===== config.mk =====
export PLATFORM = asap7
export DESIGN_NAME = paralelo_serial
export DESIGN_NICKNAME = d
export VERILOG_FILES = /design/src/rtl/paralelo_serial_pkg.sv /design/src/rtl/paralelo_serial_phy_fifo.sv /design/src/rtl/paralelo_serial.sv
export SDC_FILE = /design/constraint.sdc
export NUM_CORES = 1
export LEC_CHECK = 0
export BUFFER_PORTS_ARGS = -buffer_cell BUFx4_ASAP7_75t_R
export CORE_ASPECT_RATIO = 0.6
export CORE_MARGIN = 2
export CORE_UTILIZATION = 30
export CORNER = TC
export DETAILED_ROUTE_END_ITERATION = 7
export SYNTH_ARGS = -nofsm -noshare
export SYNTH_HDL_FRONTEND = slang
export SYNTH_HIERARCHICAL = 1
export SYNTH_MINIMUM_KEEP_SIZE = 0
export SYNTH_SLANG_ARGS = --single-unit

===== constraint.sdc =====
# times in ps, capacitances in fF
create_clock -name clk16 -period 320 [get_ports clk16]
set_input_delay 0 -clock clk16 [delete_from_list [all_inputs] [get_ports clk16]]
set_output_delay 0 -clock clk16 [all_outputs]
set_load 3 [all_outputs]

===== src/rtl/paralelo_serial_pkg.sv =====
// -----------------------------------------------------------------------------
// paralelo_serial_pkg
// Definitions shared by the PHY transmit and receive paths:
//   K28_5            idle / synchronisation symbol (8'hBC)
//   N_COMMA_DEFAULT  number of consecutive commas the receiver needs to lock
//   link_state_e     transmitter link state (SYNC while sending the preamble,
//                    RUN once data may be sent)
//   is_comma()       symbol compare used wherever a word is tested for comma
// -----------------------------------------------------------------------------
package paralelo_serial_pkg;

  localparam logic [7:0] K28_5           = 8'hBC;
  localparam int         N_COMMA_DEFAULT = 4;

  typedef enum logic {
    SYNC = 1'b0,
    RUN  = 1'b1
  } link_state_e;

  function automatic logic is_comma(input logic [7:0] word,
                                    input logic [7:0] comma);
    return (word == comma);
  endfunction

endpackage : paralelo_serial_pkg


===== src/rtl/paralelo_serial_phy_fifo.sv =====
// -----------------------------------------------------------------------------
// phy_fifo
// Small synchronous FIFO used by the PHY buffers. Circular buffer whose read
// and write pointers wrap modulo DEPTH (DEPTH must be a power of 2, >= 2).
// The head word is presented combinationally on rd_data; a pop consumes it.
// A push while full and a pop while empty are ignored, so callers cannot
// corrupt the occupancy count. A simultaneous push and pop leaves fill as is.
//
// Ports:
//   clk      clock
//   rst      asynchronous active-high reset (flushes the FIFO)
//   push     write wr_data at the tail this cycle
//   wr_data  word to write
//   pop      consume the head word this cycle
//   rd_data  current head word (valid while !empty)
//   fill     current occupancy, 0..DEPTH
//   full     fill == DEPTH
//   empty    fill == 0
// -----------------------------------------------------------------------------
module phy_fifo #(
  parameter int DEPTH = 4,
  parameter int WIDTH = 8
) (
  input  logic                       clk,
  input  logic                       rst,
  input  logic                       push,
  input  logic [WIDTH-1:0]           wr_data,
  input  logic                       pop,
  output logic [WIDTH-1:0]           rd_data,
  output logic [$clog2(DEPTH):0]     fill,
  output logic                       full,
  output logic                       empty
);

  localparam int AW = $clog2(DEPTH);

  localparam logic [AW-1:0] PTR_ONE   = AW'(1);
  localparam logic [AW:0]   FILL_ONE  = (AW + 1)'(1);
  localparam logic [AW:0]   FILL_FULL = (AW + 1)'(DEPTH);

  logic [WIDTH-1:0] mem_q [DEPTH];

  logic [AW-1:0] wr_ptr_q, wr_ptr_d;
  logic [AW-1:0] rd_ptr_q, rd_ptr_d;
  logic [AW:0]   fill_q,   fill_d;

  logic do_push;
  logic do_pop;

  assign full    = (fill_q == FILL_FULL);
  assign empty   = (fill_q == '0);
  assign fill    = fill_q;
  assign rd_data = mem_q[rd_ptr_q];

  assign do_push = push & ~full;
  assign do_pop  = pop  & ~empty;

  always_comb begin
    // NOTE: every signal assigned here gets a default first, so no path
    // leaves it unassigned and no latch is inferred.
    wr_ptr_d = wr_ptr_q;
    rd_ptr_d = rd_ptr_q;
    fill_d   = fill_q;

    // Power-of-2 depth: pointer overflow is the modulo-DEPTH wrap.
    if (do_push) wr_ptr_d = wr_ptr_q + PTR_ONE;
    if (do_pop)  rd_ptr_d = rd_ptr_q + PTR_ONE;

    unique case ({do_push, do_pop})
      2'b10:   fill_d = fill_q + FILL_ONE;
      2'b01:   fill_d = fill_q - FILL_ONE;
      default: fill_d = fill_q;
    endcase
  end

  always_ff @(posedge clk or posedge rst) begin
    // NOTE: sequential state is updated with non-blocking assignments so all
    // flops sample their inputs from the same pre-edge values.
    if (rst) begin
      wr_ptr_q <= '0;
      rd_ptr_q <= '0;
      fill_q   <= '0;
    end else begin
      wr_ptr_q <= wr_ptr_d;
      rd_ptr_q <= rd_ptr_d;
      fill_q   <= fill_d;
    end
  end

  // NOTE: the storage array is deliberately not reset; a flush only clears the
  // pointers and count, and no entry is ever read before it has been written.
  always_ff @(posedge clk) begin
    if (do_push) mem_q[wr_ptr_q] <= wr_data;
  end

endmodule : phy_fifo


===== src/rtl/paralelo_serial.sv =====
// -----------------------------------------------------------------------------
// paralelo_serial
// PHY transmit serializer. Accepts 8-bit words over a valid/ready handshake,
// buffers them in a phy_fifo and shifts each word out MSB-first, two bits per
// clk16 cycle, four cycles per word. After reset or a resync request it first
// sends N_COMMA comma symbols so the receiver can lock; whenever no data is
// queued the line is filled with commas.
//
// Ports:
//   clk16      serial-rate clock, the only clock
//   reset16    asynchronous active-high reset
//   in_data    data word from the upstream stage
//   in_valid   in_data is valid this cycle
//   in_ready   FIFO can accept a word (push = in_valid && in_ready)
//   resync     one-cycle request to resend the comma preamble
//   serial     serial bit pair, most significant pair first (register output)
//   sync_done  high while the link is in RUN
//   err_comma  one-cycle pulse after a pushed word equal to COMMA
//   fill       current FIFO occupancy
//
// Timing: a word loaded at the load edge (phase == 3) appears on serial as
// [7:6],[5:4],[3:2],[1:0] in the four cycles that follow that edge. The word
// held in the shift register at reset counts as the first preamble comma.
// -----------------------------------------------------------------------------
module paralelo_serial
  import paralelo_serial_pkg::*;
#(
  parameter int         DEPTH   = 4,
  parameter int         N_COMMA = N_COMMA_DEFAULT,
  parameter logic [7:0] COMMA   = K28_5
) (
  input  logic                       clk16,
  input  logic                       reset16,
  input  logic [7:0]                 in_data,
  input  logic                       in_valid,
  output logic                       in_ready,
  input  logic                       resync,
  output logic [1:0]                 serial,
  output logic                       sync_done,
  output logic                       err_comma,
  output logic [$clog2(DEPTH):0]     fill
);

  localparam int CW = $clog2(N_COMMA + 1);

  localparam logic [CW-1:0] CNT_ONE = CW'(1);
  localparam logic [CW-1:0] CNT_MAX = CW'(N_COMMA);

  // ---------------------------------------------------------------------------
  // State
  // ---------------------------------------------------------------------------
  logic [1:0]    phase_q,       phase_d;
  logic [7:0]    shreg_q,       shreg_d;
  logic [CW-1:0] comma_cnt_q,   comma_cnt_d;
  link_state_e   state_q,       state_d;
  logic          resync_pend_q, resync_pend_d;
  logic          err_comma_q,   err_comma_d;

  // ---------------------------------------------------------------------------
  // FIFO
  // ---------------------------------------------------------------------------
  logic       push;
  logic       pop;
  logic [7:0] head;
  logic       fifo_full;
  logic       fifo_empty;

  // in_ready comes only from the registered occupancy, never from in_valid.
  assign in_ready = ~fifo_full;
  assign push     = in_valid & in_ready;

  phy_fifo #(
    .DEPTH (DEPTH),
    .WIDTH (8)
  ) u_fifo (
    .clk     (clk16),
    .rst     (reset16),
    .push    (push),
    .wr_data (in_data),
    .pop     (pop),
    .rd_data (head),
    .fill    (fill),
    .full    (fifo_full),
    .empty   (fifo_empty)
  );

  // ---------------------------------------------------------------------------
  // Next-state logic
  // ---------------------------------------------------------------------------
  logic load_edge;
  logic resync_now;

  assign load_edge  = (phase_q == 2'd3);
  // A request arriving on the load edge itself is honoured at that edge.
  assign resync_now = resync | resync_pend_q;

  always_comb begin
    phase_d       = phase_q + 2'd1;
    shreg_d       = {shreg_q[5:0], 2'b00};
    comma_cnt_d   = comma_cnt_q;
    state_d       = state_q;
    resync_pend_d = resync_pend_q | resync;
    pop           = 1'b0;
    err_comma_d   = push & is_comma(in_data, COMMA);

    if (load_edge) begin
      resync_pend_d = 1'b0;
      if (resync_now) begin
        // Restart the preamble; the comma loaded here is comma number one.
        state_d     = SYNC;
        comma_cnt_d = CNT_ONE;
        shreg_d     = COMMA;
      end else if ((state_q == SYNC) && (comma_cnt_q < CNT_MAX)) begin
        shreg_d     = COMMA;
        comma_cnt_d = comma_cnt_q + CNT_ONE;
      end else begin
        // RUN, or SYNC with the preamble complete: enter RUN and serve the
        // FIFO at this same edge. fifo_empty reflects the pre-edge count, so
        // a word pushed on this edge waits for the next load edge.
        state_d = RUN;
        if (!fifo_empty) begin
          pop     = 1'b1;
          shreg_d = head;
        end else begin
          shreg_d = COMMA;
        end
      end
    end
  end

  // ---------------------------------------------------------------------------
  // Registers
  // ---------------------------------------------------------------------------
  always_ff @(posedge clk16 or posedge reset16) begin
    if (reset16) begin
      phase_q       <= 2'd0;
      shreg_q       <= COMMA;
      comma_cnt_q   <= CNT_ONE;
      state_q       <= SYNC;
      resync_pend_q <= 1'b0;
      err_comma_q   <= 1'b0;
    end else begin
      phase_q       <= phase_d;
      shreg_q       <= shreg_d;
      comma_cnt_q   <= comma_cnt_d;
      state_q       <= state_d;
      resync_pend_q <= resync_pend_d;
      err_comma_q   <= err_comma_d;
    end
  end

  // ---------------------------------------------------------------------------
  // Outputs, all taken directly from registers
  // ---------------------------------------------------------------------------
  assign serial    = shreg_q[7:6];
  assign sync_done = (state_q == RUN);
  assign err_comma = err_comma_q;

endmodule : paralelo_serial


===== asap7_excerpts/config.mk =====
# Some lines of asap7/config.mk
# The design's config.mk overrides what is set with ?=.
export DONT_USE_CELLS          = *x1p*_ASAP7* *xp*_ASAP7*
export DONT_USE_CELLS          += SDF* ICG*
export IO_PLACER_H             ?= M4
export IO_PLACER_V             ?= M5
export MIN_ROUTING_LAYER       ?= M2
export MIN_CLK_ROUTING_LAYER   ?= M4
export MAX_ROUTING_LAYER       ?= M7

===== asap7_excerpts/tech.lef =====
# Some lines of asap7/lef/asap7_tech_1x_201209.lef
LAYER M2
  TYPE ROUTING ;
  DIRECTION HORIZONTAL ;
  WIDTH 0.018 ;
  PITCH 0.045 0.036 ;
END M2
LAYER M3
  TYPE ROUTING ;
  DIRECTION VERTICAL ;
  PITCH 0.036 ;
  WIDTH 0.018 ;
END M3
LAYER M4
  TYPE ROUTING ;
  DIRECTION HORIZONTAL ;
  PITCH 0.048 ;
  WIDTH 0.024 ;
END M4
LAYER M5
  TYPE ROUTING ;
  DIRECTION VERTICAL ;
  PITCH 0.048 ;
  WIDTH 0.024 ;
END M5
LAYER M6
  TYPE ROUTING ;
  DIRECTION HORIZONTAL ;
  PITCH 0.064 ;
  WIDTH 0.032 ;
END M6
LAYER M7
  TYPE ROUTING ;
  DIRECTION VERTICAL ;
  PITCH 0.064 ;
  WIDTH 0.032 ;
  TYPE ROUTING ;
  DIRECTION VERTICAL ;
END M7
# Some lines of asap7/lef/asap7sc7p5t_28_R_1x_220121a.lef
SITE asap7sc7p5t
  CLASS CORE ;
  SIZE 0.054 BY 0.270 ;
END asap7sc7p5t

===== asap7_excerpts/setRC.tcl =====
# Some lines of asap7/setRC.tcl
# kohm/um and fF/um, for estimates until the routed wires are extracted.
set_layer_rc -layer M2 -resistance 4.62311E-02 -capacitance 1.84542E-01
set_layer_rc -layer M3 -resistance 3.63251E-02 -capacitance 1.53955E-01
set_layer_rc -layer M4 -resistance 2.03083E-02 -capacitance 1.89434E-01
set_layer_rc -layer M5 -resistance 1.93005E-02 -capacitance 1.71593E-01
set_layer_rc -layer M6 -resistance 1.18619E-02 -capacitance 1.76146E-01
set_layer_rc -layer M7 -resistance 1.25311E-02 -capacitance 1.47030E-01
set_wire_rc -signal -resistance 3.23151E-02 -capacitance 1.73323E-01
set_wire_rc -clock -resistance 5.13971E-02 -capacitance 1.44549E-01

===== asap7_excerpts/cells.lib =====
/* An excerpt, not the whole library; the values are those that the flow read. It holds, for a
   selection of cell families, the type with the most total area after synthesis of the first run.
   Some cells of the worst setup path after layout of the first run are included. Some of that
   path's arcs have their delay table, with only the index points near the path's slews and loads.
   The other tables are samples, cut to their first index points. Units and nominal conditions, the
   same in each file, are given once. Everything else is left out. */
/* asap7/lib/NLDM/asap7sc7p5t_AO_RVT_TT_nldm_211120.lib.gz */
library (asap7sc7p5t_AO_RVT_TT_nldm_211120) {
  delay_model : table_lookup;
  capacitive_load_unit (1,ff);
  leakage_power_unit : "1pW";
  time_unit : "1ps";
  voltage_unit : "1V";
  nom_temperature : 25;
  nom_voltage : 0.7;
  operating_conditions (PVT_0P7V_25C) {
    process : 1;
    temperature : 25;
    voltage : 0.7;
  }
  lu_table_template (delay_template_7x7_x1) {
    variable_1 : input_net_transition;
    variable_2 : total_output_net_capacitance;
  }
  cell (AO21x1_ASAP7_75t_R) {
    area : 0.08748;
    leakage_power () {
      value : 121.333;
    }
    pin (Y) {
      direction : output;
      function : "(A1 * A2) + (B)";
      timing () {
        related_pin : "A2";
        timing_sense : positive_unate;
        timing_type : combinational;
        cell_rise (delay_template_7x7_x1) {
          index_1 ("10, 20, 40, 80");
          index_2 ("0.72, 1.44, 2.88");
          values ( \
            "18.3292, 21.6238, 27.6304", \
            "21.2231, 24.5057, 30.5382", \
            "25.2341, 28.6033, 34.7902", \
            "30.7877, 34.2057, 40.339" \
          );
        }
      }
    }
    pin (A1) {
      direction : input;
      capacitance : 0.556025;
      rise_capacitance : 0.556025;
      fall_capacitance : 0.547479;
    }
    pin (A2) {
      direction : input;
      capacitance : 0.57002;
      rise_capacitance : 0.57002;
      fall_capacitance : 0.56961;
    }
    pin (B) {
      direction : input;
      capacitance : 0.570737;
      rise_capacitance : 0.56451;
      fall_capacitance : 0.570737;
    }
  }
}
/* asap7/lib/NLDM/asap7sc7p5t_INVBUF_RVT_TT_nldm_220122.lib.gz */
library (asap7sc7p5t_INVBUF_RVT_TT_nldm_211120) {
  lu_table_template (delay_template_7x7_x1) {
    variable_1 : input_net_transition;
    variable_2 : total_output_net_capacitance;
  }
  cell (INVx4_ASAP7_75t_R) {
    area : 0.08748;
    pin (Y) {
      direction : output;
      function : "!A";
      timing () {
        related_pin : "A";
        timing_sense : negative_unate;
        timing_type : combinational;
        cell_fall (delay_template_7x7_x1) {
          index_1 ("20, 40");
          index_2 ("2.88, 5.76, 11.52");
          values ( \
            "9.68742, 13.0611, 18.2537", \
            "12.6876, 17.405, 24.3913" \
          );
        }
      }
    }
    pin (A) {
      direction : input;
      capacitance : 2.33645;
      rise_capacitance : 2.3361;
      fall_capacitance : 2.33645;
    }
  }
}
/* asap7/lib/NLDM/asap7sc7p5t_OA_RVT_TT_nldm_211120.lib.gz */
library (asap7sc7p5t_OA_RVT_TT_nldm_211120) {
  cell (OA21x2_ASAP7_75t_R) {
    area : 0.10206;
    leakage_power () {
      value : 177.822;
    }
    pin (Y) {
      direction : output;
      function : "(A1 * B) + (A2 * B)";
    }
    pin (A1) {
      direction : input;
      capacitance : 0.554684;
      rise_capacitance : 0.547145;
      fall_capacitance : 0.554684;
    }
    pin (A2) {
      direction : input;
      capacitance : 0.584891;
      rise_capacitance : 0.583924;
      fall_capacitance : 0.584891;
    }
    pin (B) {
      direction : input;
      capacitance : 0.572654;
      rise_capacitance : 0.572654;
      fall_capacitance : 0.565111;
    }
  }
}
/* asap7/lib/NLDM/asap7sc7p5t_SEQ_RVT_TT_nldm_220123.lib */
library (asap7sc7p5t_SEQ_RVT_TT_nldm_220123) {
  lu_table_template (delay_template_7x7) {
    variable_1 : input_net_transition;
    variable_2 : total_output_net_capacitance;
  }
  power_lut_template (passive_power_template_7x1) {
    variable_1 : input_transition_time;
  }
  cell (DFFASRHQNx1_ASAP7_75t_R) {
    area : 0.37908;
    pin (QN) {
      direction : output;
      function : "IQN";
      timing () {
        related_pin : "CLK";
        timing_sense : non_unate;
        timing_type : rising_edge;
        cell_fall (delay_template_7x7) {
          index_1 ("20, 40");
          index_2 ("5.76, 11.52, 23.04");
          values ( \
            "85.7377, 107.359, 146.133", \
            "91.4094, 113.046, 151.79" \
          );
        }
      }
    }
    pin (CLK) {
      direction : input;
      capacitance : 0.462899;
      rise_capacitance : 0.462899;
      fall_capacitance : 0.461096;
    }
    pin (D) {
      direction : input;
      capacitance : 0.561679;
      rise_capacitance : 0.561679;
      fall_capacitance : 0.558755;
    }
    pin (RESETN) {
      direction : input;
      capacitance : 0.73979;
      rise_capacitance : 0.73979;
      fall_capacitance : 0.737324;
    }
    pin (SETN) {
      direction : input;
      capacitance : 1.07945;
      rise_capacitance : 1.07724;
      fall_capacitance : 1.07945;
    }
    ff (IQN,IQNN) {
      clear : "!SETN";
      clocked_on : "CLK";
      next_state : "!D";
      preset : "!RESETN";
    }
  }
  cell (DFFHQNx1_ASAP7_75t_R) {
    area : 0.2916;
    leakage_power () {
      value : 229.737;
    }
    pin (QN) {
      direction : output;
      function : "IQN";
    }
    pin (CLK) {
      direction : input;
      capacitance : 0.474736;
      rise_capacitance : 0.474467;
      fall_capacitance : 0.474736;
      internal_power () {
        when : "(!D * !QN)";
        fall_power (passive_power_template_7x1) {
          index_1 ("5, 10, 20");
          values ( \
            "0.573837, 0.570405, 0.564506" \
          );
        }
      }
    }
    pin (D) {
      direction : input;
      capacitance : 0.558822;
      rise_capacitance : 0.558822;
      fall_capacitance : 0.555706;
    }
    ff (IQN,IQNN) {
      clocked_on : "CLK";
      next_state : "!D";
    }
  }
}
/* asap7/lib/NLDM/asap7sc7p5t_SIMPLE_RVT_TT_nldm_211120.lib.gz */
library (asap7sc7p5t_SIMPLE_RVT_TT_nldm_211120) {
  lu_table_template (delay_template_7x7_x1) {
    variable_1 : input_net_transition;
    variable_2 : total_output_net_capacitance;
  }
  cell (AND2x4_ASAP7_75t_R) {
    area : 0.1458;
    pin (Y) {
      direction : output;
      function : "(A * B)";
      timing () {
        related_pin : "B";
        timing_sense : positive_unate;
        timing_type : combinational;
        cell_fall (delay_template_7x7_x1) {
          index_1 ("5, 10, 20");
          index_2 ("2.88, 5.76");
          values ( \
            "18.3162, 21.3482", \
            "19.9531, 23.0185", \
            "23.5853, 26.6441" \
          );
        }
      }
    }
    pin (A) {
      direction : input;
      capacitance : 1.02282;
      rise_capacitance : 1.02282;
      fall_capacitance : 1.00014;
    }
    pin (B) {
      direction : input;
      capacitance : 0.986417;
      rise_capacitance : 0.98545;
      fall_capacitance : 0.986417;
    }
  }
  cell (NAND2x1_ASAP7_75t_R) {
    area : 0.08748;
    leakage_power () {
      value : 91.2355;
    }
    pin (Y) {
      direction : output;
      function : "(!A) + (!B)";
    }
    pin (A) {
      direction : input;
      capacitance : 0.990183;
      rise_capacitance : 0.990183;
      fall_capacitance : 0.953971;
    }
    pin (B) {
      direction : input;
      capacitance : 0.990331;
      rise_capacitance : 0.988843;
      fall_capacitance : 0.990331;
    }
  }
  cell (NAND2x2_ASAP7_75t_R) {
    area : 0.1458;
    pin (Y) {
      direction : output;
      function : "(!A) + (!B)";
      timing () {
        related_pin : "B";
        timing_sense : negative_unate;
        timing_type : combinational;
        cell_rise (delay_template_7x7_x1) {
          index_1 ("20, 40, 80, 160");
          index_2 ("5.76, 11.52, 23.04");
          values ( \
            "22.8014, 34.3481, 57.3793", \
            "30.0821, 42.0118, 64.8345", \
            "40.9095, 56.0028, 79.8764", \
            "56.2274, 77.4247, 108.551" \
          );
        }
      }
    }
    pin (A) {
      direction : input;
      capacitance : 1.92205;
      rise_capacitance : 1.92205;
      fall_capacitance : 1.84754;
    }
    pin (B) {
      direction : input;
      capacitance : 2.03952;
      rise_capacitance : 2.03814;
      fall_capacitance : 2.03952;
    }
  }
}

==> Word level (Yosys, flattened, before mapping) <==
Memory sizes are Yosys's and may differ from the RTL's.
Cells that the tools add are included.
{ "classes": {"n_lt_le_gt_ge": 1, "n_addsub": 6, "n_eq_ne": 6, "muxes": 16, "n_bitwise": 8, "reduce_logical": 6} }
{ "op_table": {"columns": ["op", "count"], "rows": [
  ["$mux W8", 4],
  ["$mux W1", 9],
  ["$eq A8 B8 Y1 const B", 1],
  ["$add A2 B1 Y2 const B", 3],
  ["$add A3 B1 Y3 const B", 2],
  ["$mux W3", 2],
  ["$pmux W3 S2", 1],
  ["$and A1 B1 Y1", 4],
  ["$eq A2 B2 Y1 const B", 2],
  ["$reduce_and A2 Y1", 2],
  ["$reduce_bool A2 Y1", 2],
  ["$eq A3 B3 Y1 const B", 1],
  ["$logic_not A3 Y1", 1],
  ["$lt A3 B3 Y1 const B", 1],
  ["$not A1 Y1", 3],
  ["$sub A3 B1 Y3 const B", 1],
  ["$eq A2 B1 Y1 const B", 1],
  ["$ne A2 B2 Y1 const B", 1],
  ["$logic_and A1 B1 Y1", 1],
  ["$or A1 B1 Y1", 1]
]} }
{ "totals": {"mem_count": 1, "out_inout_bits": 8, "word_cells": 53, "regBits": 23, "mem_bits_rw": 32} }
{ "mem_list": {"columns": ["memory", "words", "width", "rd", "rd_clocked_by_memory_dff", "wr", "line_no", "text"], "rows": [
  ["u_fifo.mem_q", 4, 8, 1, 0, 1, "paralelo_serial_phy_fifo.sv:41", "logic [WIDTH-1:0] mem_q [DEPTH];"]
]} }

==> Logic depth before layout (Yosys ltp) <==
Gate-level depths: netlist of the first run.
{ "depth": {"ltp_word": 8, "ltp_mapped": 10} }

==> Hierarchy <==
The synthesis of the first run kept the hierarchy.
{ "modules_own_cells": {"columns": ["module", "seq_area_each_um2", "instances", "cells_each", "area_each_um2"], "rows": [
  ["phy_fifo", 11.985, 1, 212, 28.081],
  ["paralelo_serial", 6.065, 1, 74, 11.139]
]} }

==> Least setup slack after synthesis of the first run <==
No wires, ideal clock.
{ "synth_path": {"kind": "reg2reg", "from": "register u_fifo.fill_q[1] (netlist: u_fifo/fill[1])", "to": "memory u_fifo.mem_q[0][5]", "path_slack_ps": 11.9, "setup_ps": 17.5, "path_stages_with_launch": 10, "t_arrival_ps": 290.6, "cell_sequence": "DFFASRHQNx1 -> AND2x4 -> AND2x2 -> INVx4 -> AND2x4 -> AND3x1 -> OAI21x1 -> BUFx6f -> NAND2x1 -> OA21x2"} }
{ "synth_via": {"elab_chain_len": 6} }
{ "synth_lines": {"columns": ["item", "line_no", "text"], "rows": [
  ["start, declared", "paralelo_serial_phy_fifo.sv:45", "logic [AW:0] fill_q, fill_d;"],
  ["start signal, assigned", "paralelo_serial_phy_fifo.sv:86", "fill_q <= fill_d;"],
  ["$eq A3 B3 Y1", "paralelo_serial_phy_fifo.sv:50", "assign full = (fill_q == FILL_FULL);"],
  ["via fifo_full", "paralelo_serial.sv:65", "logic fifo_full;"],
  ["$not A1 Y1", "paralelo_serial.sv:69", "assign in_ready = ~fifo_full;"],
  ["via in_ready", "paralelo_serial.sv:36", "output logic in_ready,"],
  ["$and A1 B1 Y1", "paralelo_serial.sv:70", "assign push = in_valid & in_ready;"],
  ["via push", "paralelo_serial.sv:62", "logic push;"],
  ["$and A1 B1 Y1", "paralelo_serial_phy_fifo.sv:55", "assign do_push = push & ~full;"],
  ["$mux W1", "paralelo_serial_phy_fifo.sv:93", "if (do_push) mem_q[wr_ptr_q] <= wr_data;"],
  ["$mux W1 (not written as such)", "paralelo_serial_phy_fifo.sv:93", null],
  ["end, declared", "paralelo_serial_phy_fifo.sv:41", null]
]} }
The timed path passes the listed nets, and every way through them passes these cells.

==> Worst setup path after layout of the first run <==
{ "layout_path": {"from": "register u_fifo.fill_q[2] (netlist: u_fifo/fill[2])", "to": "memory u_fifo.mem_q[1][5]"} }
{ "layout_via": {"elab_chain_len": 6} }
{ "layout_lines": {"columns": ["item", "line_no"], "rows": [
  ["$eq A3 B3 Y1", "paralelo_serial_phy_fifo.sv:50"],
  ["via fifo_full", "paralelo_serial.sv:65"],
  ["$not A1 Y1", "paralelo_serial.sv:69"],
  ["$and A1 B1 Y1", "paralelo_serial.sv:70"],
  ["via push", "paralelo_serial.sv:62"],
  ["$and A1 B1 Y1", "paralelo_serial_phy_fifo.sv:55"],
  ["$mux W1", "paralelo_serial_phy_fifo.sv:93"],
  ["$mux W1 (not written as such)", "paralelo_serial_phy_fifo.sv:93"]
]} }
The timed path passes the listed nets, and every way through them passes these cells.

==> Use of the excerpt's cells after synthesis of the first run <==
{ "synth_cells_by_type": {"columns": ["lib_cell", "count", "total_area_um2"], "rows": [
  ["DFFHQNx1", 32, 9.331],
  ["DFFASRHQNx1", 23, 8.719],
  ["OA21x2", 31, 3.164],
  ["NAND2x1", 36, 3.149],
  ["AO21x1", 24, 2.100],
  ["AND2x4", 3, 0.437],
  ["NAND2x2", 2, 0.292],
  ["INVx4", 2, 0.175],
  ["other types (28)", 133, 11.854],
  ["total", 286, 39.220]
]} }

==> Worst setup path after layout of the first run, arc by arc <==
Loads are pin plus wire capacitance. Wire resistance can move a delay away from a plain table lookup.
{ "layout_launch": {"kind": "reg2reg", "launch_clk_at_ps": 58.4} }
{ "layout_arcs": {"columns": ["lib_cell", "pins", "edge_in_out", "wire_delay_in_ps", "input_transition_ps", "fanout", "load_cap_fF", "arc_delay_ps", "t_out_ps"], "rows": [
  ["DFFASRHQNx1", "CLK -> QN", "rise -> fall", 0.0, 28.3, 7, 7.38, 94.0, 152.3],
  ["INVx4", "A -> Y", "fall -> rise", 0.5, 69.1, 5, 3.50, 20.1, 172.9],
  ["AND2x2", "A -> Y", "rise -> rise", 0.1, 23.5, 2, 3.47, 28.7, 201.7],
  ["INVx4", "A -> Y", "rise -> fall", 0.2, 20.9, 2, 1.61, 8.3, 210.2],
  ["AND2x4", "B -> Y", "fall -> fall", 0.2, 8.1, 8, 5.35, 21.7, 232.1],
  ["OA211x2", "B -> Y", "fall -> fall", 0.5, 14.5, 10, 9.09, 54.0, 286.6],
  ["NAND2x2", "B -> Y", "fall -> rise", 1.3, 43.8, 8, 6.25, 31.8, 319.8],
  ["AO21x1", "A2 -> Y", "rise -> rise", 0.9, 38.6, 1, 0.84, 25.5, 346.1]
]} }
{ "layout_capture": {"t_arrival_ps": 346.2, "required_ps": 368.6, "path_slack_ps": 22.4} }

==> results.json, run 1 <==
{
  "status": "finished clean",
  "r2r-end": "u_fifo/mem_q[1][5]",
  "synthXorXnorAreaFrac": 0.0249,
  "max_stage_delay_ps": 94,
  "synth-adder-area-share": 0,
  "crit_chain": "INVx4 -> AND2x2 -> INVx4 -> AND2x4 -> OA211x2 -> NAND2x2 -> AO21x1",
  "grt_pass1_wl_um": 1210,
  "drt_iter0_markers": 51,
  "diodes": 0,
  "ys_seq_area_frac": 0.460,
  "avgRoutedWirePerCell_um": 1.81,
  "grt_max_degree": 35,
  "cp_max_fo": 10,
  "synth_compound_area_frac": 0.206,
  "final.min_clock_period_ps": 298,
  "synth_largest_area_cell": "DFFHQNx1",
  "final_antenna_net_count": 0,
  "worstMarginPinSlew_ps": 154,
  "layout.nets": 362,
  "crit_family": "flip-flops",
  "via_count": 2612,
  "worstHoldPathCells": 5,
  "rrSetupSlack_ps": 22,
  "vias_per_cell": 6.29,
  "worst_hold_path_type": "in2reg",
  "cts_max_level": 2,
  "routed_wl_um": 752,
  "pin_count": 20,
  "timing.slew.headroom": 0.520,
  "crit_path_start": "u_fifo/fill[2]",
  "vdd_drop_max_v": 0.00337,
  "fp-row-count": 32,
  "io_buffers": 19,
  "ys_top_cells_by_area": "DFFHQNx1 24%, DFFASRHQNx1 22%, OA21x2 8.1%",
  "crit_type": "reg2reg",
  "grt_use_total": 0.0394,
  "p_leak_nw": 36.2,
  "path_common_cell": "INVx4",
  "yosys.area.top_type_share": 0.238,
  "start_kind": "register",
  "syn_avg_cell_area_um2": 0.137,
  "cpMaxStageDelayCell": "DFFASRHQNx1",
  "setup_ws_ps": 22.4,
  "synth-main-ff-cell": "DFFHQNx1",
  "r2r_start": "u_fifo/fill[2]",
  "setup_viol_count_final": 0,
  "die_area_um2": 241,
  "ctsRootBufferMaster": "BUFx4",
  "dp_slack_ps": 23.1,
  "firstDrtPassIters": 3,
  "yosysWarnings": 33,
  "grt_pass1_vias": 2348,
  "layout-drive-gt1-share": 0.370,
  "initial_core_util": 0.309,
  "numCtsBuffers": 5,
  "fp.dieW_um": 18.8,
  "arrival_ps": 346,
  "hold_path_end": "comma_cnt_q[1]",
  "end_kind": "register",
  "skew_ps": 3.99,
  "gp_congestion": 0.543,
  "hold_viol_final": 0,
  "drc": 0,
  "die_y_um": 12.9,
  "cts_tree": "done",
  "reg2reg_depth": 7,
  "maxCapViolations": 0,
  "p_per_area_nw_per_um2": 17400,
  "setup_tns_ps": 0,
  "cts.sinks": 55,
  "clk_pin_slew_ps": 28,
  "worstHoldStart": "resync",
  "ys_async_sr_fraction": 0.418,
  "fin_total_pwr_uw": 791,
  "hpwl_um": 533,
  "rsz0062_at_grt": "false",
  "yosysUniqueCellTypes": 36,
  "ys_seq_elements": 55,
  "max_freq_mhz": 3360,
  "synth_area_um2": 39.2,
  "syn_inst": 286,
  "core_um2": 127,
  "final_util": 0.358,
  "grt_overflow_total": 0,
  "postCtsSetupRepairBufs": 0,
  "crit_required_ps": 369,
  "clk_path_buf_depth": 2,
  "maxSlewViolCount": 0,
  "clkLatencyLatePin_ps": 60,
  "path_depth": 7,
  "syn2layout_area_growth_pct": 16.0,
  "synth_comb_area_leader": "simple AND/OR/NAND/NOR gates",
  "yosys.area_share.simple": 0.213,
  "path_buf_inv": 2,
  "fin_crit_sh": 0.930,
  "whs_ps": 3.39
}
## worst min-delay path, stage by stage
cell	delay, ps
BUFx2	13
BUFx4	23
OR3x1	18
OAI22x1	9
AO21x1	17
## cell families (layout without fill, tap and decap cells)
family / Yosys count / count (layout)
other: 2 / 23
AOI/OAI and AO/OA: 77 / 77
xor gates and xnor gates: 6 / 6
and+or+nand+nor: 88 / 88
buffers and inverters: 58 / 102
DFF: 55 / 55
## state kept, by name (all words and copies together) (netlist names)
name	flops
u_fifo/fill	3
shreg_q	8
phase_q	2
resync_pend_q	1
u_fifo/rd_ptr_q	2
u_fifo/wr_ptr_q	2
err_comma	1
comma_cnt_q	3
u_fifo/mem_q	32
sync_done	1
## how the worst max path moves through the flow
stage,end,slack (ps)
finish,u_fifo/mem_q[1][5],22
global route,u_fifo/mem_q[2][6],12
CTS,u_fifo/mem_q[1][5],23
detailed placement,u_fifo/mem_q[1][5],23
global placement,u_fifo/mem_q[1][1],26
floorplan,u_fifo/mem_q[0][5],12
## cell usage after synthesis, types with 3 or more instances
master	instances
INVx1	40
NAND2x1	36
DFFHQNx1	32
OA21x2	31
AO21x1	24
DFFASRHQNx1	23
AND3x1	13
NOR2x1	12
OA211x2	11
AND2x2	6
BUFx2	6
OR4x1	6
BUFx6f	5
BUFx3	4
AND2x4	3
OAI21x1	3
OR2x2	3
OR3x1	3
XNOR2x2	3
## per-layer routing
layer / vias to the layer above / global-route usage / wire length (um)
M1: 1032 / - / -
M2: 1469 / 0.108 / 387
M3: 94 / 0.0639 / 302
M4: 17 / 0.0144 / 47
M5: 0 / 0.00727 / 14
M6: 0 / 0 / 0
M7: - / 0 / 0
## cell usage in the layout, fill, tap and decap left out, types with 2 or more instances in the layout
master        n
DFFASRHQNx1  23
OA211x2      11
DFFHQNx1     32
AND2x4        3
BUFx2        26
AO21x2        2
OAI21x1       3
INVx1        40
NOR2x1       12
NAND2x1      36
TIEHIx1      23
AO21x1       24
OR3x1         3
BUFx4        24
BUFx3         8
AND3x1       13
OR2x2         3
XOR2x2        2
OA21x2       31
AND2x2        6
NAND2x2       2
OR4x1         6
INVx4         2
XNOR2x2       3
## metrics by stage
stage                     cells  cell area, um2
after CTS                   415            45.5
after floorplan             307            40.1
after global routing        415            45.5
after detailed placement    382            42.9
final                       415            45.5
after global placement      382            42.9
## power by group
group	total (mW)	internal, mW	switching, mW	leakage [nW]
Combinational	0.336	0.185	0.151	24.1
Clock	0.100	0.0374	0.0628	0.844
Sequential	0.355	0.303	0.0520	11.2
Total	0.791	0.525	0.266	36.2
## area by class of cell
cell class / count / area, um2
clock buffer: 7 / 0.671
clock inverter: 1 / 0.0729
fill: 608 / 81.4
inverter: 42 / 1.92
multi-input combinational: 171 / 17.4
sequential: 55 / 18.1
tap: 64 / 1.87
tie: 23 / 1.01
timing repair buffer: 52 / 4.52
## what timing repair did
| item | in CTS | in global routing |
|---|---|---|
| setup endpoints to repair | 0 | 0 |
| resized for setup | 0 | 0 |
| hold endpoints to repair | 55 | 0 |
| hold buffers | 25 | 0 |
No activity file was read; power rests on OpenSTA's default activity.
==> run 2: changes to the inputs <==
--- a/config.mk
+++ b/config.mk
@@ -11,6 +11,7 @@
 export CORE_UTILIZATION = 30
 export CORNER = TC
 export DETAILED_ROUTE_END_ITERATION = 7
+export PLACE_DENSITY_LB_ADDON = 0.15
 export SYNTH_ARGS = -nofsm -noshare
 export SYNTH_HDL_FRONTEND = slang
 export SYNTH_HIERARCHICAL = 1
==> results.json, run 2 (synthesized netlist as in run 1, its figures left out) <==
{
  "layout.nets": 362,
  "core_um2": 127,
  "setup_tns_ps": 0,
  "pin_count": 20,
  "grt_use_total": 0.0400,
  "fin_total_pwr_uw": 808,
  "cts_tree": "done",
  "layout-drive-gt1-share": 0.370,
  "via_count": 2577,
  "grt_overflow_total": 0,
  "worstMarginPinSlew_ps": 155,
  "vdd_drop_max_v": 0.00352,
  "hold_viol_final": 0,
  "final_cell_mix": "40 x INVx1, 36 x NAND2x1, 32 x DFFHQNx1, 31 x OA21x2",
  "rrSetupSlack_ps": 27,
  "fp-row-count": 32,
  "hold_path_end": "comma_cnt_q[1]",
  "syn2layout_area_growth_pct": 16.5,
  "skew_ps": 4.16,
  "numCtsBuffers": 5,
  "regMostFlops": "u_fifo/mem_q",
  "ctsRootBufferMaster": "BUFx4",
  "clk_path_buf_depth": 2,
  "drt_iter0_markers": 37,
  "die_area_um2": 241,
  "maxCapViolations": 0,
  "io_buffers": 19,
  "p_per_area_nw_per_um2": 17700,
  "cp_max_fo": 16,
  "hpwl_um": 538,
  "crit_type": "reg2reg",
  "grt_max_degree": 35,
  "cts-resized-gates": 0,
  "setup_viol_count_final": 0,
  "cts_hold_buf": 23,
  "worstHoldStart": "resync",
  "grt_pass1_wl_um": 1210,
  "diodes": 0,
  "cts.sinks": 55,
  "whs_ps": 2.39,
  "routed_wl_um": 768,
  "vias_per_cell": 6.21,
  "gp_congestion": 0.534,
  "fin_crit_sh": 0.915,
  "timing.slew.headroom": 0.516,
  "start_kind": "register",
  "clk_pin_slew_ps": 30,
  "reg2reg_depth": 7,
  "final.min_clock_period_ps": 293,
  "crit_required_ps": 367,
  "avgRoutedWirePerCell_um": 1.85,
  "r2r_start": "u_fifo/fill[2]",
  "postPlaceCellArea_um2": 43.1,
  "max_freq_mhz": 3410,
  "firstDrtPassIters": 2,
  "drc": 0,
  "fp.dieW_um": 18.8,
  "postCtsSetupRepairBufs": 0,
  "reg_top3": "u_fifo/mem_q: 32 flops, shreg_q: 8 flops",
  "rsz0062_at_grt": "false",
  "final_common_cell": "INVx1",
  "clkLatencyLatePin_ps": 60,
  "initial_core_util": 0.309,
  "p_leak_nw": 36.7,
  "arrival_ps": 340,
  "r2r-end": "u_fifo/mem_q[3][3]",
  "final_antenna_net_count": 0,
  "cts_max_level": 2,
  "die_y_um": 12.9,
  "largest_reg_flops": 32,
  "worst_hold_path_type": "in2reg",
  "final_cell_area_um2": 45.7,
  "status": "finished clean",
  "end_kind": "register",
  "worstHoldPathCells": 5,
  "maxSlewViolCount": 0,
  "grt_pass1_vias": 2259
}
==> run 2: cell types whose count changed in the layout (fill, tap and decap cells not counted), sizes merged <==
cell | previous run | this run
INV | 43 | 42
BUF | 59 | 60
==> run 2: worst max-delay path by stage <==
stage | from | end | slack [ps] | cells past startpoint
after floorplan | u_fifo/fill[1] | u_fifo/mem_q[0][5] | 12 | 9
after global placement | u_fifo/fill[2] | u_fifo/mem_q[1][6] | 33 | 7
after detailed placement | u_fifo/fill[2] | u_fifo/mem_q[1][6] | 30 | 7
after CTS | u_fifo/fill[2] | u_fifo/mem_q[1][6] | 29 | 7
after global routing | u_fifo/fill[2] | u_fifo/mem_q[3][3] | 18 | 7
final | u_fifo/fill[2] | u_fifo/mem_q[3][3] | 27 | 7
==> run 2: worst max-delay path: stages, from the launching register on <==
cell	delay, ps
DFFASRHQNx1	89
INVx4	19
AND2x2	29
INVx4	8
AND2x4	22
OA211x2	65
NOR2x1	19
AO21x1	19
==> run 2: report_power, final <==
group / total [mW] / internal [mW] / switching (mW)
clock: 0.117 / 0.0525 / 0.0642
sequential: 0.353 / 0.303 / 0.0505
combinational: 0.338 / 0.186 / 0.152
total: 0.808 / 0.541 / 0.267
==> run 2: area by class of cell <==
class / instances / area [um2]
fill: 651 / 81.2
sequential: 55 / 18.1
multi-input combinational: 171 / 17.4
timing repair buffer: 52 / 4.55
inverter: 42 / 1.92
tap: 64 / 1.87
tie: 23 / 1.01
clock buffer: 8 / 0.933
==> run 2: metrics by stage <==
stage / std cells / setup WS, ps / util
after CTS: 415 / 29.4 / 0.360
after floorplan: 307 / 11.9 / -
after global routing: 415 / 18.2 / 0.360
after detailed placement: 384 / 30.3 / 0.340
final: 415 / 27.1 / 0.360
after global placement: 384 / 32.8 / 0.340
==> run 2: metal layers <==
| metal | global-route usage | up-vias | routed length, um |
|---|---|---|---|
| M1 | - | 1032 | - |
| M2 | 0.113 | 1448 | 406 |
| M3 | 0.0621 | 79 | 309 |
| M4 | 0.0147 | 18 | 38 |
| M5 | 0.00710 | 0 | 13 |
| M6 | 0 | 0 | 0 |
| M7 | 0 | - | 0 |
==> run 3: changes to the inputs <==
--- a/config.mk
+++ b/config.mk
@@ -6,7 +6,7 @@
 export NUM_CORES = 1
 export LEC_CHECK = 0
 export BUFFER_PORTS_ARGS = -buffer_cell BUFx4_ASAP7_75t_R
-export CORE_ASPECT_RATIO = 0.6
+export CORE_ASPECT_RATIO = 1.1
 export CORE_MARGIN = 2
 export CORE_UTILIZATION = 30
 export CORNER = TC
==> results.json, run 3 (synthesized netlist as in run 1, its figures left out) <==
{
  "max_stage_delay_ps": 93,
  "cts_max_level": 2,
  "clk_pin_slew_ps": 31,
  "routed_wl_um": 737,
  "hold_viol_final": 0,
  "switchingPower_uw": 262,
  "regMostFlops": "u_fifo/mem_q",
  "rrSetupSlack_ps": 13,
  "reg2reg_depth": 9,
  "avgRoutedWirePerCell_um": 1.69,
  "stdcell_count": 435,
  "crit_chain": "INVx4 -> AND2x2 -> INVx4 -> AND2x4 -> AND3x1 -> OAI21x1 -> BUFx3 -> NAND2x1 -> OA21x2",
  "worstHoldStart": "resync",
  "final_common_cell": "INVx1",
  "crit_required_ps": 368,
  "fin_total_pwr_uw": 792,
  "fin_crit_sh": 0.960,
  "fp.dieW_um": 14.9,
  "status": "finished clean",
  "maxCapViolations": 0,
  "p_int_uw": 530,
  "drt_iter0_markers": 82,
  "setup_tns_ps": 0,
  "skew_ps": 4.21,
  "grt_pass1_vias": 2331,
  "grt_use_total": 0.0385,
  "cpMaxStageDelayCell": "DFFASRHQNx1",
  "via_count": 2480,
  "die_area_um2": 238,
  "end_kind": "register",
  "hpwl_um": 504,
  "diodes": 0,
  "rsz0062_at_grt": "false",
  "final_util": 0.367,
  "cts_tree": "done",
  "reg_top3": "u_fifo/mem_q: 32 flops, shreg_q: 8 flops",
  "pin_count": 20,
  "r2r-end": "u_fifo/mem_q[0][6]",
  "core_um2": 125,
  "gp_congestion": 0.536,
  "setup_viol_count_final": 0,
  "cts.sinks": 55,
  "hold_path_end": "comma_cnt_q[1]",
  "grt_overflow_total": 0,
  "final_cell_mix": "40 x INVx1, 36 x NAND2x1, 32 x DFFHQNx1, 31 x OA21x2",
  "p_per_area_nw_per_um2": 17200,
  "ctsRootBufferMaster": "BUFx4",
  "final_antenna_net_count": 0,
  "fp-row-count": 43,
  "crit_type": "reg2reg",
  "worstMarginPinSlew_ps": 157,
  "die_y_um": 16.0,
  "layout-drive-gt1-share": 0.367,
  "firstDrtPassIters": 3,
  "drc": 0,
  "p_seq_frac": 0.446,
  "start_kind": "register",
  "swShare": 0.330,
  "grt_max_degree": 35,
  "cts-resized-gates": 0,
  "combPwrFrac": 0.418,
  "max_freq_mhz": 3250,
  "arrival_ps": 355,
  "path_common_cell": "INVx4",
  "numCtsBuffers": 5,
  "cp_max_fo": 16,
  "regArea_um2": 18.1,
  "p_leak_nw": 36.2,
  "dp_cells": 404,
  "layout.nets": 360,
  "clk_path_buf_depth": 2,
  "clkLatencyLatePin_ps": 60,
  "syn2layout_area_growth_pct": 17.5,
  "grt_pass1_wl_um": 1210,
  "final.min_clock_period_ps": 307,
  "maxSlewViolCount": 0,
  "r2r_start": "u_fifo/fill[2]",
  "vias_per_cell": 5.70,
  "vdd_drop_max_v": 0.00415,
  "initial_core_util": 0.313,
  "timing.slew.headroom": 0.508,
  "worstHoldPathCells": 5,
  "worst_hold_path_type": "in2reg",
  "largest_reg_flops": 32,
  "multi_input_area_um2": 17.4,
  "io_buffers": 19,
  "clkPwrFrac": 0.136,
  "postCtsSetupRepairBufs": 0,
  "fill_cells": 637
}
run 3: changes by cell type in the layout (fill, tap and decap cells not counted):
| cell | before | now |
|---|---|---|
| BUFx4f | 0 | 2 |
| BUFx3 | 9 | 8 |
| BUFx2 | 24 | 23 |
| BUFx8 | 2 | 0 |
run 3: power groups by stage:
stage | clock network (mW) | registers, mW | logic [mW]
after global placement | 0 | 0.362 | 0.326
after floorplan | 0 | 0.356 | 0.303
after detailed placement | 0 | 0.362 | 0.328
after global routing | 0.117 | 0.358 | 0.350
after CTS | 0.111 | 0.354 | 0.334
final | 0.108 | 0.353 | 0.331
run 3: what timing repair did:
| item | CTS | global route |
|---|---|---|
| setup endpoints to repair | 0 | 0 |
| hold buffers | 22 | 1 |
| hold endpoints to repair | 56 | 1 |
run 3: layer usage:
metal	part of all wire	wire length (um)	GRT usage	vias up
M1	-	-	-	1028
M2	0.48	351	0.0945	1361
M3	0.46	339	0.0732	74
M4	0.043	32	0.0107	17
M5	0.019	14	0.00877	0
M6	0	0	0	0
M7	0	0	0	-
run 3: final cells by class:
class	instances	area share
flip-flops and latches	55	0.392
multi-input cells	171	0.377
repair buffers	50	0.0949
well taps	86	0.0544
inverters	42	0.0418
tie cells	23	0.0218
clock buffers	8	0.0180
run 3: through the flow:
step           worst slack [ps]  cell area [um2]  hold WS, ps
4_1_cts                    14.2             46.0        0.527
5_1_grt                   0.278             46.1        0.709
3_3_place_gp               18.5             43.6         26.0
6_report                   12.7             46.1         1.23
3_5_place_dp               16.7             43.6         25.4
2_1_floorplan              11.9             40.1        -6.42
run 3: critical path: cells and delay by family (launching register included):
kind	cells	cell delay (ps)
DFF	1	93
and+or+nand+nor	4	100
buffers and inverters	3	61
AOI/OAI and AO/OA	2	35
run 3: worst max-delay path by stage:
| stage | from | endpoint | depth (start not counted) | slack (ps) |
|---|---|---|---|---|
| 6_report | u_fifo/fill[2] | u_fifo/mem_q[0][6] | 9 | 13 |
| 5_1_grt | u_fifo/fill[2] | u_fifo/mem_q[0][7] | 9 | 0.3 |
| 3_5_place_dp | u_fifo/fill[2] | u_fifo/mem_q[0][2] | 9 | 17 |
| 4_1_cts | u_fifo/fill[2] | u_fifo/mem_q[0][2] | 9 | 14 |
| 2_1_floorplan | u_fifo/fill[1] | u_fifo/mem_q[0][5] | 9 | 12 |
| 3_3_place_gp | u_fifo/fill[2] | u_fifo/mem_q[0][2] | 9 | 19 |
